===== src/rtl/img_seq_mmu_if.sv =====
// img_seq_mmu_if: pixel/gesture/frame-strobe inputs and SDRAM window outputs of img_seq_mmu.
// The slave modport is the sequencer side; the master modport is the controls/SDRAM side.
interface img_seq_mmu_if #(
   parameter int NUM_CH  = 2,
   parameter int MAX_IMG = 16,
   parameter int ADDR_W  = 24
);
   localparam int IDX_W = $clog2(MAX_IMG);

   logic [7:0]               iImg_Tot;
   logic                     iPix_Wr;
   logic                     iGest_E;
   logic                     iGest_W;
   logic                     iNew_Frame;
   logic                     iEnd_Frame;
   logic                     oLoading;
   logic                     oBrowse;
   logic [IDX_W-1:0]         oCur_Img;
   logic [31:0]              oPix_Cnt;
   logic [ADDR_W-1:0]        oWr_Max_Addr;
   logic [NUM_CH*ADDR_W-1:0] oRd_Base;
   logic [NUM_CH*ADDR_W-1:0] oRd_Max;
   logic                     oRd_Load;

   modport slave (
      input  iImg_Tot, iPix_Wr, iGest_E, iGest_W, iNew_Frame, iEnd_Frame,
      output oLoading, oBrowse, oCur_Img, oPix_Cnt, oWr_Max_Addr, oRd_Base, oRd_Max, oRd_Load
   );
   modport master (
      output iImg_Tot, iPix_Wr, iGest_E, iGest_W, iNew_Frame, iEnd_Frame,
      input  oLoading, oBrowse, oCur_Img, oPix_Cnt, oWr_Max_Addr, oRd_Base, oRd_Max, oRd_Load
   );
endinterface


===== src/rtl/img_seq_mmu.sv =====
// img_seq_mmu: slideshow load/settle/browse sequencer with per-channel SDRAM read windows.
// Define AUTO_SLIDE_EN to auto-advance after AUTO_FRAMES gesture-free frames in BROWSE.
module img_seq_mmu #(
   parameter int NUM_CH        = 2,
   parameter int IMG_W         = 800,
   parameter int IMG_H         = 480,
   parameter int WORDS_PER_PIX = 2,
   parameter int MAX_IMG       = 16,
   parameter int ADDR_W        = 24,
   parameter int SETTLE_CYC    = 50,
   parameter int AUTO_FRAMES   = 600
) (
   input  logic          iCLK,
   input  logic          iRST_N,
   img_seq_mmu_if.slave  bus
);
   localparam int IDX_W       = $clog2(MAX_IMG);
   localparam int TOT_W       = IDX_W + 1;
   localparam int PIX_PER_IMG = IMG_W * IMG_H;
   localparam int IMG_WORDS   = PIX_PER_IMG * WORDS_PER_PIX;
   localparam int SET_W       = (SETTLE_CYC > 0) ? $clog2(SETTLE_CYC + 1) : 1;

   localparam logic [1:0] S_IDLE   = 2'd0;
   localparam logic [1:0] S_LOAD   = 2'd1;
   localparam logic [1:0] S_SETTLE = 2'd2;
   localparam logic [1:0] S_BROWSE = 2'd3;

   localparam logic [1:0] P_NONE  = 2'd0;
   localparam logic [1:0] P_PLUS  = 2'd1;
   localparam logic [1:0] P_MINUS = 2'd2;

   if (longint'(MAX_IMG) * longint'(IMG_WORDS) >= (longint'(1) << ADDR_W)) begin : g_bad_addr
      $error("img_seq_mmu: MAX_IMG*IMG_WORDS does not fit in ADDR_W");
   end
   if (AUTO_FRAMES < 1) begin : g_bad_auto
      $error("img_seq_mmu: AUTO_FRAMES must be at least 1");
   end

   logic [1:0]                          state_q, state_d;
   logic [TOT_W-1:0]                    tot_q, tot_d, tot_in;
   logic [31:0]                         pix_q, pix_d, target;
   logic [SET_W-1:0]                    set_q, set_d;
   logic [ADDR_W-1:0]                   wrmax_q, wrmax_d;
   logic [IDX_W-1:0]                    cur_q, cur_d;
   logic [1:0]                          pend_q, pend_d, pend_eff, pend_app;
   logic [NUM_CH-1:0][ADDR_W-1:0]       base_q, max_q;
   logic [ADDR_W-1:0]                   base_w [NUM_CH];
   logic [IDX_W-1:0]                    idx    [NUM_CH];
   logic                                load_q, loading_q, browse_q;
   logic                                in_br, gest_p, gest_m;

   assign tot_in = (32'(bus.iImg_Tot) > 32'(MAX_IMG)) ? TOT_W'(MAX_IMG) : TOT_W'(bus.iImg_Tot);
   assign target = 32'(tot_q) * 32'(PIX_PER_IMG);

   // Counter saturates at target because the transition to SETTLE happens on the reaching pixel.
   always_comb begin
      state_d = state_q;
      tot_d   = tot_q;
      pix_d   = pix_q;
      set_d   = set_q;
      wrmax_d = wrmax_q;
      case (state_q)
         S_IDLE: if (bus.iPix_Wr && bus.iImg_Tot != 8'd0) begin
            tot_d   = tot_in;
            pix_d   = 32'd1;
            wrmax_d = ADDR_W'(tot_in) * ADDR_W'(IMG_WORDS);
            set_d   = '0;
            state_d = (32'(tot_in) * 32'(PIX_PER_IMG) == 32'd1) ? S_SETTLE : S_LOAD;
         end
         S_LOAD: if (bus.iPix_Wr) begin
            pix_d = pix_q + 32'd1;
            if (pix_d == target) begin
               state_d = S_SETTLE;
               set_d   = '0;
            end
         end
         S_SETTLE: begin
            if (set_q == SET_W'(SETTLE_CYC)) state_d = S_BROWSE;
            else                             set_d   = set_q + SET_W'(1);
         end
         default: ;
      endcase
   end

   assign in_br  = (state_q == S_BROWSE);
   assign gest_p = in_br & bus.iGest_W & ~bus.iGest_E;
   assign gest_m = in_br & bus.iGest_E & ~bus.iGest_W;

   // A gesture in the same cycle as frame end overrides the held one and is applied now.
   always_comb begin
      pend_eff = pend_q;
      if (gest_p)      pend_eff = P_PLUS;
      else if (gest_m) pend_eff = P_MINUS;
      pend_d = (in_br && bus.iEnd_Frame) ? P_NONE : pend_eff;
   end

`ifdef AUTO_SLIDE_EN
   localparam int FC_W = $clog2(AUTO_FRAMES + 1);
   logic [FC_W-1:0] fc_q, fc_d;
   logic            auto_adv;

   always_comb begin
      fc_d     = fc_q;
      auto_adv = 1'b0;
      if (gest_p || gest_m) fc_d = '0;
      else if (in_br && bus.iEnd_Frame && pend_q == P_NONE) begin
         if (fc_q == FC_W'(AUTO_FRAMES - 1)) begin
            auto_adv = 1'b1;
            fc_d     = '0;
         end else begin
            fc_d = fc_q + FC_W'(1);
         end
      end
   end
   assign pend_app = auto_adv ? P_PLUS : pend_eff;

   always_ff @(posedge iCLK or negedge iRST_N) begin
      if (!iRST_N) fc_q <= '0;
      else         fc_q <= fc_d;
   end
`else
   assign pend_app = pend_eff;
`endif

   always_comb begin
      cur_d = cur_q;
      if (in_br && bus.iEnd_Frame && tot_q > TOT_W'(1)) begin
         if (pend_app == P_PLUS)
            cur_d = (TOT_W'(cur_q) == tot_q - TOT_W'(1)) ? '0 : cur_q + IDX_W'(1);
         else if (pend_app == P_MINUS)
            cur_d = (cur_q == '0) ? IDX_W'(tot_q - TOT_W'(1)) : cur_q - IDX_W'(1);
      end
   end

   // Channel k index is (cur+k) mod tot, built by an increment-and-wrap chain.
   for (genvar k = 0; k < NUM_CH; k++) begin : g_ch
      if (k == 0) begin : g_first
         assign idx[k] = cur_d;
      end else begin : g_next
         assign idx[k] = (TOT_W'(idx[k-1]) + TOT_W'(1) >= tot_q) ? '0 : idx[k-1] + IDX_W'(1);
      end
      assign base_w[k] = ADDR_W'(idx[k]) * ADDR_W'(IMG_WORDS);
   end

   always_ff @(posedge iCLK or negedge iRST_N) begin
      if (!iRST_N) begin
         state_q   <= S_IDLE;
         tot_q     <= '0;
         pix_q     <= '0;
         set_q     <= '0;
         wrmax_q   <= '0;
         cur_q     <= '0;
         pend_q    <= P_NONE;
         load_q    <= 1'b0;
         loading_q <= 1'b0;
         browse_q  <= 1'b0;
         for (int k = 0; k < NUM_CH; k++) begin
            base_q[k] <= '0;
            max_q[k]  <= ADDR_W'(IMG_WORDS);
         end
      end else begin
         state_q   <= state_d;
         tot_q     <= tot_d;
         pix_q     <= pix_d;
         set_q     <= set_d;
         wrmax_q   <= wrmax_d;
         cur_q     <= cur_d;
         pend_q    <= pend_d;
         load_q    <= bus.iNew_Frame;
         loading_q <= (state_d == S_LOAD) || (state_d == S_SETTLE);
         browse_q  <= (state_d == S_BROWSE);
         if (bus.iEnd_Frame) begin
            for (int k = 0; k < NUM_CH; k++) begin
               base_q[k] <= base_w[k];
               max_q[k]  <= base_w[k] + ADDR_W'(IMG_WORDS);
            end
         end
      end
   end

   assign bus.oLoading     = loading_q;
   assign bus.oBrowse      = browse_q;
   assign bus.oCur_Img     = cur_q;
   assign bus.oPix_Cnt     = pix_q;
   assign bus.oWr_Max_Addr = wrmax_q;
   assign bus.oRd_Base     = base_q;
   assign bus.oRd_Max      = max_q;
   assign bus.oRd_Load     = load_q;
endmodule


===== src/flat_wrapper.sv =====
// flat-port wrapper written by rule: the top's interface ports become plain ports
module img_seq_mmu_flat 
#(
   parameter int NUM_CH        = 2,
   parameter int IMG_W         = 800,
   parameter int IMG_H         = 480,
   parameter int WORDS_PER_PIX = 2,
   parameter int MAX_IMG       = 16,
   parameter int ADDR_W        = 24,
   parameter int SETTLE_CYC    = 50,
   parameter int AUTO_FRAMES   = 600
)
  (iCLK, iRST_N, bus_iImg_Tot, bus_iPix_Wr, bus_iGest_E, bus_iGest_W, bus_iNew_Frame, bus_iEnd_Frame, bus_oLoading, bus_oBrowse, bus_oCur_Img, bus_oPix_Cnt, bus_oWr_Max_Addr, bus_oRd_Base, bus_oRd_Max, bus_oRd_Load);
  img_seq_mmu_if #(.NUM_CH(NUM_CH), .MAX_IMG(MAX_IMG), .ADDR_W(ADDR_W)) bus_i ();
  input  logic iCLK;
  input  logic iRST_N;
  input wire logic [$bits(bus_i.iImg_Tot)-1:0] bus_iImg_Tot;
  input wire logic [$bits(bus_i.iPix_Wr)-1:0] bus_iPix_Wr;
  input wire logic [$bits(bus_i.iGest_E)-1:0] bus_iGest_E;
  input wire logic [$bits(bus_i.iGest_W)-1:0] bus_iGest_W;
  input wire logic [$bits(bus_i.iNew_Frame)-1:0] bus_iNew_Frame;
  input wire logic [$bits(bus_i.iEnd_Frame)-1:0] bus_iEnd_Frame;
  output wire logic [$bits(bus_i.oLoading)-1:0] bus_oLoading;
  output wire logic [$bits(bus_i.oBrowse)-1:0] bus_oBrowse;
  output wire logic [$bits(bus_i.oCur_Img)-1:0] bus_oCur_Img;
  output wire logic [$bits(bus_i.oPix_Cnt)-1:0] bus_oPix_Cnt;
  output wire logic [$bits(bus_i.oWr_Max_Addr)-1:0] bus_oWr_Max_Addr;
  output wire logic [$bits(bus_i.oRd_Base)-1:0] bus_oRd_Base;
  output wire logic [$bits(bus_i.oRd_Max)-1:0] bus_oRd_Max;
  output wire logic [$bits(bus_i.oRd_Load)-1:0] bus_oRd_Load;
  assign bus_i.iImg_Tot = bus_iImg_Tot;
  assign bus_i.iPix_Wr = bus_iPix_Wr;
  assign bus_i.iGest_E = bus_iGest_E;
  assign bus_i.iGest_W = bus_iGest_W;
  assign bus_i.iNew_Frame = bus_iNew_Frame;
  assign bus_i.iEnd_Frame = bus_iEnd_Frame;
  assign bus_oLoading = bus_i.oLoading;
  assign bus_oBrowse = bus_i.oBrowse;
  assign bus_oCur_Img = bus_i.oCur_Img;
  assign bus_oPix_Cnt = bus_i.oPix_Cnt;
  assign bus_oWr_Max_Addr = bus_i.oWr_Max_Addr;
  assign bus_oRd_Base = bus_i.oRd_Base;
  assign bus_oRd_Max = bus_i.oRd_Max;
  assign bus_oRd_Load = bus_i.oRd_Load;
  img_seq_mmu #(.NUM_CH(NUM_CH), .IMG_W(IMG_W), .IMG_H(IMG_H), .WORDS_PER_PIX(WORDS_PER_PIX), .MAX_IMG(MAX_IMG), .ADDR_W(ADDR_W), .SETTLE_CYC(SETTLE_CYC), .AUTO_FRAMES(AUTO_FRAMES)) u_core (.iCLK(iCLK), .iRST_N(iRST_N), .bus(bus_i));
endmodule

===== config.mk =====
export PLATFORM = asap7
export DESIGN_NAME = img_seq_mmu_flat
export DESIGN_NICKNAME = d
export VERILOG_FILES = /design/src/rtl/img_seq_mmu_if.sv /design/src/rtl/img_seq_mmu.sv /design/src/flat_wrapper.sv
export SDC_FILE = /design/constraint.sdc
export NUM_CORES = 1
export LEC_CHECK = 0
export ABC_AREA = 0
export BUFFER_PORTS_ARGS = -buffer_cell BUFx2_ASAP7_75t_R
export CAP_MARGIN = 20
export CORE_ASPECT_RATIO = 0.75
export CORE_MARGIN = 1.5
export CORE_UTILIZATION = 55
export CORNER = BC
export CTS_CLUSTER_DIAMETER = 25
export DETAILED_ROUTE_END_ITERATION = 8
export GPL_TIMING_DRIVEN = 1
export PLACE_DENSITY = 0.79
export SLEW_MARGIN = 20
export SYNTH_ARGS = -nofsm -noshare
export SYNTH_HDL_FRONTEND = slang
export SYNTH_SLANG_ARGS = --single-unit

===== constraint.sdc =====
# times in ps, capacitances in fF
create_clock -name iCLK -period 760 [get_ports iCLK]
set_input_delay 114 -clock iCLK [delete_from_list [all_inputs] [get_ports iCLK]]
set_output_delay 114 -clock iCLK [all_outputs]
set_load 10 [all_outputs]

After elaboration in Yosys (flattened, before gate mapping) --
Cells that the tools add are included.
Cells by class: add/sub/neg operators 9, multipliers 4, order comparisons 3, equal/unequal tests 15, mux-type cells 23, bitwise gates (word level) 6, reduce and logical (&&, ||, !) cells 12
Operator list (number):
- 32-bit 2-to-1 mux | 2
- 32-bit one-hot mux with 2 select lines | 1
- 24-bit by 20-bit adder with 24-bit output (second input constant) | 2
- 32-bit by 1-bit adder with 32-bit output (second input constant) | 1
- 32-bit by 24-bit equality test with 1-bit output | 1
- 4-bit by 9-bit multiplier with 13-bit output (second input constant) | 2
- 4-bit 2-to-1 mux | 6
- 6-bit 2-to-1 mux | 4
- 6-bit one-hot mux with 3 select lines | 1
- 5-bit by 9-bit multiplier with 14-bit output (second input constant) | 1
- 2-bit 2-to-1 mux | 7
- 5-bit by 9-bit multiplier with 13-bit output (second input constant) | 1
- 2-bit equality test (second input constant) | 5
- 4-bit by 1-bit adder with 4-bit output (second input constant) | 2
- 8-bit by 5-bit > comparator with 1-bit output (second input constant) | 1
- 8-bit nonzero test | 1
- 6-bit by 1-bit adder with 6-bit output (second input constant) | 1
- 2-bit by 1-bit equality test with 1-bit output (second input constant) | 3
- 6-bit equality test (second input constant) | 1
- 2-bit one-hot mux with 3 select lines | 1
- 4-bit by 1-bit adder with 5-bit output (second input constant) | 1
- 4-bit by 5-bit equality test with 1-bit output | 1
- 5-bit greater-or-equal comparator | 1
- 5-bit by 1-bit > comparator with 1-bit output (second input constant) | 1
- other kinds (16) | 24
Storage, ports and cells: register bits after elaboration 141, input port bits 15, logic and storage cells 86

Depth between registers and ports, before layout --
Gate-level depths: netlist of the first run.
depth after elaboration 14, mapped depth 26

Worst setup path after synthesis of the first run --
OpenSTA, ideal clock, no wires.
path type register to register, start register u_core.tot_q[1], end register u_core.set_q[4], library setup time 14.8 ps, arrival 581.8 ps, required time 745.2 ps, slack 163.4 ps, cell stages (with the launch flop) 25, period minus slack after synthesis 596.6 ps, cells stage by stage DFFASRHQNx1 BUFx6f BUFx4f BUFx2 BUFx2 XNOR2x2 XNOR2x2 FAx1 MAJx2 OA21x2 AND4x1 AO21x1 AO32x1 NAND2x1 OA21x2 FAx1 XNOR2x2 XNOR2x2 XOR2x2 OR5x1 AO211x2 OA31x2 OR5x1 OAI21x1 AND3x2
On the way: longest elaborated chain between the ends 4
RTL lines:
- start, declared | line img_seq_mmu.sv:40 | logic [TOT_W-1:0] tot_q, tot_d, tot_in;
- start signal, assigned | line img_seq_mmu.sv:163 | tot_q <= tot_d;
- 5-bit by 9-bit multiplier with 14-bit output | line img_seq_mmu.sv:53 | assign target = 32'(tot_q) * 32'(PIX_PER_IMG);
- 32-bit by 24-bit equality test with 1-bit output | line img_seq_mmu.sv:72 | if (pix_d == target) begin
- 2-bit by 1-bit inequality test with 1-bit output (no line)
- 5-bit AND reduction (no line)
- end signal, assigned | line img_seq_mmu.sv:165 | set_q <= set_d;
- end, declared | line img_seq_mmu.sv:42 | logic [SET_W-1:0] set_q, set_d;
No other way between the ends. A chain may end at the register's enable or synchronous reset.

Final worst setup path of the first run --
start register u_core.tot_q[3], end register u_core.set_q[4]
The elaborated chain is that of the path after synthesis.

==> impl_metrics.py, run 1 <==
metrics = {
    "pwr": {
        "p_total_mw": 0.597,
        "vdd_drop_max_v": 0.00174,
        "powerDensity_nw_per_um2": 3850,
        "p_leak_nw": 95.5,
    },
    "clock_tree": {
        "postCtsSetupBuffers": 0,
        "path_clk_slew_ps": 11,
        "h-tree-depth": 4,
        "cts_root_buf": "BUFx4",
        "hold_buffers": 0,
        "clk_latency_ps": 64,
        "cts_buffer_depth": 2,
        "cts_tree": "built",
        "cts_made_buffers": 17,
        "cts.sinks": 118,
        "cts-resized-gates": 0,
    },
    "setup_path": {
        "crit_required_ps": 805,
        "path_max_fanout": 16,
        "end_kind": "flip-flop",
        "start_kind": "flip-flop",
        "worstPathArrival_ps": 677,
        "critical_path_class": "flip-flop to flip-flop",
    },
    "synth": {
        "netlist_area_sq_um": 141,
        "ys_seq_elements": 118,
        "synth_area_leaders": "DFFASRHQNx1, XNOR2x2, BUFx2",
        "async_flop_share": 1.00,
        "yosysTopAreaCell": "DFFASRHQNx1",
        "syn_avg_cell_area_sq_um": 0.127,
        "synth_top_flop_cell": "DFFASRHQNx1",
        "synth_cell_types": 54,
        "synth_top_cells_by_count": "INVx1, DFFASRHQNx1, BUFx2",
        "ys_warn_count": 1,
        "netlist_instances": 1114,
        "synth_top_area_share": 0.317,
        "synthMostInstantiatedCell": "INVx1",
        "seq_area_frac_synth": 0.317,
    },
    "global_routing": {
        "grt_pass1_wl_microns": 4980,
        "gr-total-overflow": 0,
        "m4_usage": 0.0362,
        "m3_usage": 0.190,
        "busiest_layer": "M2",
        "grt_max_degree": 62,
        "globalRouteTotalUtil": 0.105,
        "grt_pass1_vias": 9417,
        "use_m2": 0.268,
    },
    "drt": {
        "ant_nets": 0,
        "routedWlPerCell_microns": 2.28,
        "drt_iter0_markers": 271,
        "routed_wl_microns": 3200,
        "dr.pass1.iters": 4,
        "vias": 10700,
        "drc_errors": 0,
        "via_per_inst": 7.62,
    },
    "sta": {
        "fin_setup_tns_ps": 0,
        "hold_slack_ps": 38.2,
        "finalHoldViolCount": 0,
        "fin_ws_ps": 129,
        "rsz0062_at_grt": "false",
        "period_share": 0.831,
        "slew_violations": 0,
        "skew_ps": 6.04,
        "max_slew_margin": 0.168,
        "fmaxAchievable_mhz": 1580,
        "layout_min_cycle_time_ps": 631,
        "tightest_slew_ps": 266,
        "finalSetupViolCount": 0,
    },
    "floorplan": {
        "die-height_microns": 16.9,
        "die_area_sq_um": 363,
        "die_w_microns": 21.5,
        "rows": 50,
        "initial_core_util": 0.566,
        "ios": 174,
        "design.core.area_sq_um": 249,
    },
    "finish": {
        "final_cells": 1404,
        "antenna_cells": 0,
        "nets": 1314,
        "fin_area_sq_um": 155,
        "final_util": 0.622,
        "area_delta_synth_final_pct": 9.79,
        "drive_gt1_frac": 0.327,
    },
    "worst_hold_path": {
        "min_path_type": "flip-flop to flip-flop",
    },
    "place": {
        "dp_hpwl_microns": 2340,
        "gp_congestion": 0.580,
        "postPlaceCellArea_sq_um": 150,
        "dp.cells": 1374,
        "port_buffers": 118,
        "dpl_worst_slack_ps": 144,
    },
    "job": {
        "maxCapViolations": 0,
    },
    "outcome": {
        "status": "finished clean",
    },
}
power by group:
part | total (mW) | leakage (nW) | switching, mW | internal, mW
Clock | 0.271 | 4.57 | 0.104 | 0.167
Sequential | 0.177 | 13.7 | 0.00253 | 0.175
Combinational | 0.148 | 77.2 | 0.0974 | 0.0509
final cells by class:
class	count	area, sq um
Tap cell	100	2.92
Sequential cell	118	44.7
Clock buffer	24	4.51
Fill cell	1392	94.4
Clock inverter	6	0.496
Multi-Input combinational cell	718	79.2
Inverter	139	6.15
Timing Repair Buffer	126	9.37
Tie cell	173	7.57
placed cells by master, fill, tap and decap left out, types with 12 or more instances in the layout:
| cell type | n |
|---|---|
| OR4x1 | 20 |
| BUFx10 | 16 |
| NAND2x1 | 65 |
| XNOR2x2 | 66 |
| AND2x2 | 37 |
| INVx1 | 135 |
| NOR2x1 | 26 |
| OR2x2 | 23 |
| AOI21x1 | 22 |
| AO21x1 | 94 |
| AND3x1 | 57 |
| XOR2x2 | 14 |
| TIEHIx1 | 118 |
| OAI21x1 | 36 |
| OA211x2 | 24 |
| TIELOx1 | 55 |
| OR3x1 | 53 |
| OA21x2 | 70 |
| AO221x1 | 12 |
| BUFx2 | 119 |
| DFFASRHQNx1 | 118 |
flip-flops by register name, indices dropped and copies added (netlist names):
signal / flops
u_core.bus.oPix_Cnt: 32
u_core.bus.oRd_Base: 26
u_core.bus.oRd_Max: 26
u_core.bus.oWr_Max_Addr: 12
u_core.set_q: 6
u_core.tot_q: 5
u_core.bus.oCur_Img: 4
u_core.pend_q: 2
u_core.state_q: 2
u_core.bus.oBrowse: 1
u_core.bus.oLoading: 1
u_core.bus.oRd_Load: 1
per-layer routing:
| metal | share of wire | wire [microns] | vias up |
|---|---|---|---|
| M4 | 0.14 | 453 | 123 |
| M2 | 0.38 | 1210 | 5778 |
| M1 | - | - | 3874 |
| M3 | 0.45 | 1440 | 927 |
| M7 | 0 | 0 | - |
| M6 | 0 | 0 | 0 |
| M5 | 0.030 | 95 | 0 |
worst paths after layout:
| kind | start | endpoint | slack (ps) | cells after the start |
|---|---|---|---|---|
| max in group asynchronous | iRST_N | u_core.bus.oRd_Max[37] | 572 | 1 |
| max reg2reg | u_core.tot_q[3] | u_core.set_q[4] | 129 | 20 |
| min in group asynchronous | iRST_N | u_core.bus.oLoading | 64 | 1 |
| min | u_core.bus.oRd_Max[41] | u_core.bus.oRd_Max[41] | 38 | 1 |
| max | u_core.tot_q[3] | u_core.set_q[4] | 129 | 20 |
| min reg2reg | u_core.bus.oRd_Max[41] | u_core.bus.oRd_Max[41] | 38 | 1 |
logic make-up (layout without fill, tap and decap cells):
kind of cell | Yosys count | count (layout) | synth area share
AND/OR/NAND/NOR | 315 | 315 | 0.207
AO/OA/AOI/OAI | 304 | 304 | 0.240
buffers and inverters | 276 | 295 | 0.121
flip-flops | 118 | 118 | 0.317
XOR/XNOR | 87 | 87 | 0.0996
adder cells (fa/ha/maj) | 12 | 12 | 0.0143
other | 2 | 173 | 0.000620
critical path: stages, from the launching register on:
cell	delay [ps]
DFFASRHQNx1	70
BUFx3	35
NOR2x1	19
OA21x2	22
AO21x1	21
FAx1	64
MAJx2	36
OA21x2	22
AND4x1	15
AO21x1	15
AO32x1	23
NAND2x1	8
OA21x2	19
FAx1	45
AND2x2	25
OR5x1	28
OR5x1	38
OA31x2	26
OR5x1	45
OAI21x1	12
AND3x2	21
Power figures use the tool's default switching activity.
==> inputs of run 2 (changes only) <==
- clock period: 760 -> 610 ps (I/O delays scaled with it)
==> impl_metrics.py, run 2 (synthesized netlist as in run 1, its figures left out) <==
metrics = {
    "finish": {
        "drive_gt1_frac": 0.335,
        "nets": 1328,
        "final_cells": 1420,
        "final_cell_mix": "INVx1, DFFASRHQNx1, TIEHIx1",
        "largest_reg_flops": 32,
        "antenna_cells": 0,
        "nFillCells": 1339,
        "final_common_cell": "INVx1",
        "area_delta_synth_final_pct": 11.3,
        "multi_input_area_sq_um": 79.2,
        "seq_area_sq_um": 44.7,
    },
    "setup_path": {
        "r2r_cells": 22,
        "r2r-start": "u_core.tot_q[3]",
        "max_stage_delay_ps": 62,
        "crit_path_top_delay_cell": "DFFASRHQNx1",
        "start_kind": "flip-flop",
        "timing.rr.end": "u_core.set_q[4]",
        "path_max_fanout": 13,
        "end_kind": "flip-flop",
        "cpMostUsedCell": "OR5x1",
        "critical_path_class": "flip-flop to flip-flop",
        "crit_required_ps": 659,
        "ff2ff_setup_slack_ps": 21,
        "worstPathArrival_ps": 638,
        "worstPathCellList": "INVx3 > NAND2x1 > AOI21x1 > FAx1 > INVx1 > AND2x2 > MAJx2 > OA21x2 > AND4x1 > AO21x1 > AO32x1 > NAND2x1 > OA21x2 > FAx1 > BUFx3 > OAI21x1 > OR5x1 > OR5x1 > OA31x2 > OR5x1 > OAI21x1 > AND3x2",
    },
    "worst_hold_path": {
        "whs_path_depth": 1,
        "min_to": "u_core.bus.oRd_Load",
        "min_path_type": "input port to flip-flop",
        "min_from": "bus_iNew_Frame",
    },
    "global_routing": {
        "grt_max_degree": 67,
        "grt_pass1_vias": 9521,
        "grt_pass1_wl_microns": 5020,
        "gr-total-overflow": 0,
        "globalRouteTotalUtil": 0.106,
    },
    "place": {
        "dp_hpwl_microns": 2390,
        "port_buffers": 118,
        "dpl_worst_slack_ps": 29.6,
        "dp.cells": 1386,
        "gp_congestion": 0.590,
    },
    "drt": {
        "via_per_inst": 7.68,
        "vias": 10900,
        "routedWlPerCell_microns": 2.27,
        "dr.pass1.iters": 4,
        "ant_nets": 0,
        "routed_wl_microns": 3220,
        "drc_errors": 0,
        "drt_iter0_markers": 311,
    },
    "sta": {
        "fin_ws_ps": 20.6,
        "rsz0062_at_grt": "false",
        "finalSetupViolCount": 0,
        "fin_setup_tns_ps": 0,
        "fmaxAchievable_mhz": 1700,
        "layout_min_cycle_time_ps": 589,
        "slew_violations": 0,
        "tightest_slew_ps": 147,
        "skew_ps": 4.37,
        "period_share": 0.966,
        "max_slew_margin": 0.540,
        "finalHoldViolCount": 0,
    },
    "floorplan": {
        "rows": 50,
        "design.core.area_sq_um": 249,
        "initial_core_util": 0.566,
        "die_w_microns": 21.5,
        "die-height_microns": 16.9,
        "ios": 174,
        "die_area_sq_um": 363,
    },
    "clock_tree": {
        "cts_tree": "built",
        "cts-resized-gates": 0,
        "cts_made_buffers": 17,
        "cts_buffer_depth": 2,
        "cts_root_buf": "BUFx4",
        "cts.sinks": 118,
        "path_clk_slew_ps": 12,
        "clk_latency_ps": 63,
        "h-tree-depth": 4,
    },
    "pwr": {
        "p_leak_nw": 97.9,
        "vdd_drop_max_v": 0.00210,
        "powerDensity_nw_per_um2": 4890,
    },
    "job": {
        "maxCapViolations": 0,
    },
    "outcome": {
        "status": "finished clean",
    },
}
## run 2: changes by cell type in the layout (fill, tap and decap cells not counted), sizes merged
| cell | previous run | this run |
|---|---|---|
| BUF | 150 | 162 |
| INV | 145 | 148 |
| CKINVDC | 0 | 1 |
## run 2: worst max-delay path by stage
stage,cells past startpoint,from,to
after detailed placement,21,u_core.tot_q[3],u_core.set_q[4]
after floorplan,24,u_core.tot_q[1],u_core.set_q[4]
after global routing,22,u_core.tot_q[3],u_core.set_q[4]
final,22,u_core.tot_q[3],u_core.set_q[4]
after CTS,21,u_core.tot_q[3],u_core.set_q[4]
after global placement,21,u_core.tot_q[3],u_core.set_q[4]
## run 2: critical path, delay by kind of cell, from the launching register on
| kind | cells | cell delay [ps] |
|---|---|---|
| AOI/OAI and AO/OA | 8 | 139 |
| buffers and inverters | 3 | 66 |
| and+or+nand+nor | 8 | 206 |
| DFF | 1 | 62 |
| adders and majority gates | 3 | 96 |
## run 2: per-layer routing
layer | part of all wire | global-route usage | routed length (microns) | up-vias
M1 | - | - | - | 3904
M3 | 0.45 | 0.192 | 1460 | 955
M7 | 0 | 0 | 0 | -
M4 | 0.15 | 0.0390 | 475 | 128
M5 | 0.025 | 0.0199 | 79 | 0
M6 | 0 | 0 | 0 | 0
M2 | 0.37 | 0.270 | 1210 | 5917
## run 2: final cells by class
| cell class | instances | area share |
|---|---|---|
| multi-input combinational | 718 | 0.504 |
| sequential | 118 | 0.285 |
| timing repair buffer | 140 | 0.0686 |
| tie | 173 | 0.0482 |
| inverter | 139 | 0.0392 |
| clock buffer | 22 | 0.0285 |
| tap | 100 | 0.0186 |
| clock inverter | 10 | 0.00761 |
## run 2: report_power, final
part	internal, mW	switching [mW]	total [mW]
Sequential	0.217	0.00312	0.221
Combinational	0.0642	0.122	0.186
Clock	0.217	0.144	0.362
Total	0.499	0.269	0.768
## run 2: timing repair
action	CTS	global route
setup buffers	0	1
endpoints found under the hold margin	0	0
endpoints found under the setup margin	0	1
hold buffers	0	0
## run 2: stage by stage
stage	area [sq um]	utilization	hold slack [ps]	total power, mW
floorplan	149	-	36.9	0.394
global placement	151	0.605	38.0	0.408
detailed placement	151	0.605	38.3	0.408
CTS	157	0.628	26.4	0.768
global route	157	0.630	24.5	0.787
finish	157	0.630	28.1	0.768
==> inputs of run 3 (changes only) <==
- CORE_MARGIN: 1.5 -> 2.5
- MAX_ROUTING_LAYER: not set -> M5
- SLEW_MARGIN: 20 -> not set
==> impl_metrics.py, run 3 (synthesized netlist as in run 1, its figures left out) <==
metrics = {
    "pwr": {
        "powerDensity_nw_per_um2": 4680,
        "vdd_drop_max_v": 0.00199,
        "p_leak_nw": 96.7,
    },
    "clock_tree": {
        "cts_tree": "built",
        "cts_root_buf": "BUFx4",
        "cts-resized-gates": 0,
        "cts_made_buffers": 17,
        "h-tree-depth": 4,
        "hold_buffers": 0,
        "clk_latency_ps": 63,
        "cts_buffer_depth": 2,
        "path_clk_slew_ps": 12,
        "postCtsSetupBuffers": 0,
        "cts.sinks": 118,
    },
    "setup_path": {
        "cpMostUsedCell": "OA21x2",
        "r2r-start": "u_core.tot_q[3]",
        "ff2ff_setup_slack_ps": 43,
        "max_stage_delay_ps": 63,
        "start_kind": "flip-flop",
        "worstPathCellList": "BUFx3 > OR2x2 > OA21x2 > OAI22x1 > AO22x2 > MAJx2 > OA21x2 > AND4x1 > AO21x1 > AO32x1 > NAND2x1 > OA21x2 > FAx1 > XNOR2x2 > XNOR2x2 > XOR2x2 > OR5x1 > AO211x2 > OA31x2 > OR5x1 > OAI21x1 > AND3x2",
        "crit_family": "compound AO/OA/AOI/OAI gates",
        "crit_buf_inv": 1,
        "path_max_fanout": 18,
        "critical_path_class": "flip-flop to flip-flop",
        "timing.rr.end": "u_core.set_q[4]",
        "crit_required_ps": 659,
        "crit_path_top_delay_cell": "DFFASRHQNx1",
        "worstPathArrival_ps": 616,
        "r2r_cells": 22,
        "end_kind": "flip-flop",
    },
    "drt": {
        "routed-wl-m3_microns": 1590,
        "routed_wl_microns": 3380,
        "drc_errors": 0,
        "routedWlPerCell_microns": 2.39,
        "dr.pass1.iters": 4,
        "drt_iter0_markers": 338,
        "vias": 10800,
        "ant_nets": 0,
        "drt-m2-wl_microns": 1230,
        "wl_m4_microns": 474,
        "via_per_inst": 7.63,
    },
    "worst_hold_path": {
        "whs_path_depth": 1,
        "min_from": "bus_iNew_Frame",
        "min_path_type": "input port to flip-flop",
        "min_to": "u_core.bus.oRd_Load",
    },
    "floorplan": {
        "die_area_sq_um": 443,
        "die-height_microns": 18.9,
        "rows": 50,
        "initial_core_util": 0.568,
        "die_w_microns": 23.5,
        "design.core.area_sq_um": 249,
        "ios": 174,
    },
    "sta": {
        "fin_ws_ps": 43.0,
        "finalHoldViolCount": 0,
        "period_share": 0.930,
        "fin_setup_tns_ps": 0,
        "finalSetupViolCount": 0,
        "slew_violations": 0,
        "fmaxAchievable_mhz": 1760,
        "layout_min_cycle_time_ps": 567,
        "rsz0062_at_grt": "false",
        "max_slew_margin": 0.455,
        "skew_ps": 3.76,
        "tightest_slew_ps": 174,
    },
    "finish": {
        "final_cell_mix": "INVx1, DFFASRHQNx1, TIEHIx1",
        "largest_reg_flops": 32,
        "area_delta_synth_final_pct": 10.3,
        "drive_gt1_frac": 0.332,
        "antenna_cells": 0,
        "final_common_cell": "INVx1",
        "nFillCells": 1356,
        "nets": 1325,
    },
    "global_routing": {
        "m4_usage": 0.0372,
        "grt_pass1_wl_microns": 5160,
        "use_m2": 0.213,
        "grt_max_degree": 65,
        "grt_pass1_vias": 9366,
        "busiest_layer": "M2",
        "globalRouteTotalUtil": 0.116,
        "m3_usage": 0.168,
        "gr-total-overflow": 0,
    },
    "place": {
        "port_buffers": 118,
        "gp_congestion": 0.629,
        "dpl_worst_slack_ps": 50.3,
        "dp_hpwl_microns": 2580,
    },
    "outcome": {
        "status": "finished clean",
    },
    "job": {
        "maxCapViolations": 0,
    },
}
run 3: cell types whose count changed in the layout (fill, tap and decap cells not counted):
cell,previous run,this run
BUFx12,4,2
BUFx8,1,0
BUFx6f,0,1
INVx4,3,4
BUFx16f,1,0
BUFx3,22,19
INVx5,5,2
INVx3,2,6
CKINVDCx6p67,1,0
run 3: worst reg2reg max path, stage by stage (launching register included):
cell	delay [ps]
DFFASRHQNx1	63
BUFx3	37
OR2x2	34
OA21x2	18
OAI22x1	13
AO22x2	28
MAJx2	24
OA21x2	20
AND4x1	23
AO21x1	12
AO32x1	20
NAND2x1	7
OA21x2	15
FAx1	17
XNOR2x2	26
XNOR2x2	26
XOR2x2	18
OR5x1	33
AO211x2	19
OA31x2	23
OR5x1	46
OAI21x1	12
AND3x2	21
run 3: layout make-up:
| cell class | instances | area (sq um) | area share |
|---|---|---|---|
| multi-input cells | 718 | 79.2 | 0.509 |
| clock inverters | 11 | 0.919 | 0.00590 |
| well taps | 100 | 2.92 | 0.0187 |
| repair buffers | 137 | 10.3 | 0.0664 |
| inverters | 139 | 6.15 | 0.0395 |
| clock buffers | 19 | 3.83 | 0.0246 |
| flip-flops and latches | 118 | 44.7 | 0.287 |
| tie cells | 173 | 7.57 | 0.0486 |
run 3: worst max-delay path by stage:
stage                         start              end  cells after the start
floorplan           u_core.tot_q[1]  u_core.set_q[4]                     24
global placement    u_core.tot_q[3]  u_core.set_q[4]                     22
detailed placement  u_core.tot_q[3]  u_core.set_q[4]                     20
CTS                 u_core.tot_q[3]  u_core.set_q[4]                     22
global route        u_core.tot_q[3]  u_core.set_q[4]                     20
finish              u_core.tot_q[3]  u_core.set_q[4]                     22
run 3: metrics by stage:
stage	power [mW]	hold slack, ps	utilization	cells	area, sq um
3_3_place_gp	0.408	38.5	0.607	1385	151
2_1_floorplan	0.394	36.9	-	1285	149
4_1_cts	0.730	25.8	0.626	1415	156
6_report	0.729	28.4	0.626	1415	156
5_1_grt	0.750	23.4	0.626	1415	156
3_5_place_dp	0.409	38.5	0.607	1385	151
run 3: power by group:
part,switching (mW),internal (mW)
clock,0.135,0.187
sequential,0.00309,0.218
combinational,0.122,0.0633
run 3: layer usage:
layer,part of all wire,vias up
M3,0.47,909
M2,0.36,5855
M1,-,3898
M7,0,-
M5,0.026,0
M6,0,0
M4,0.14,140
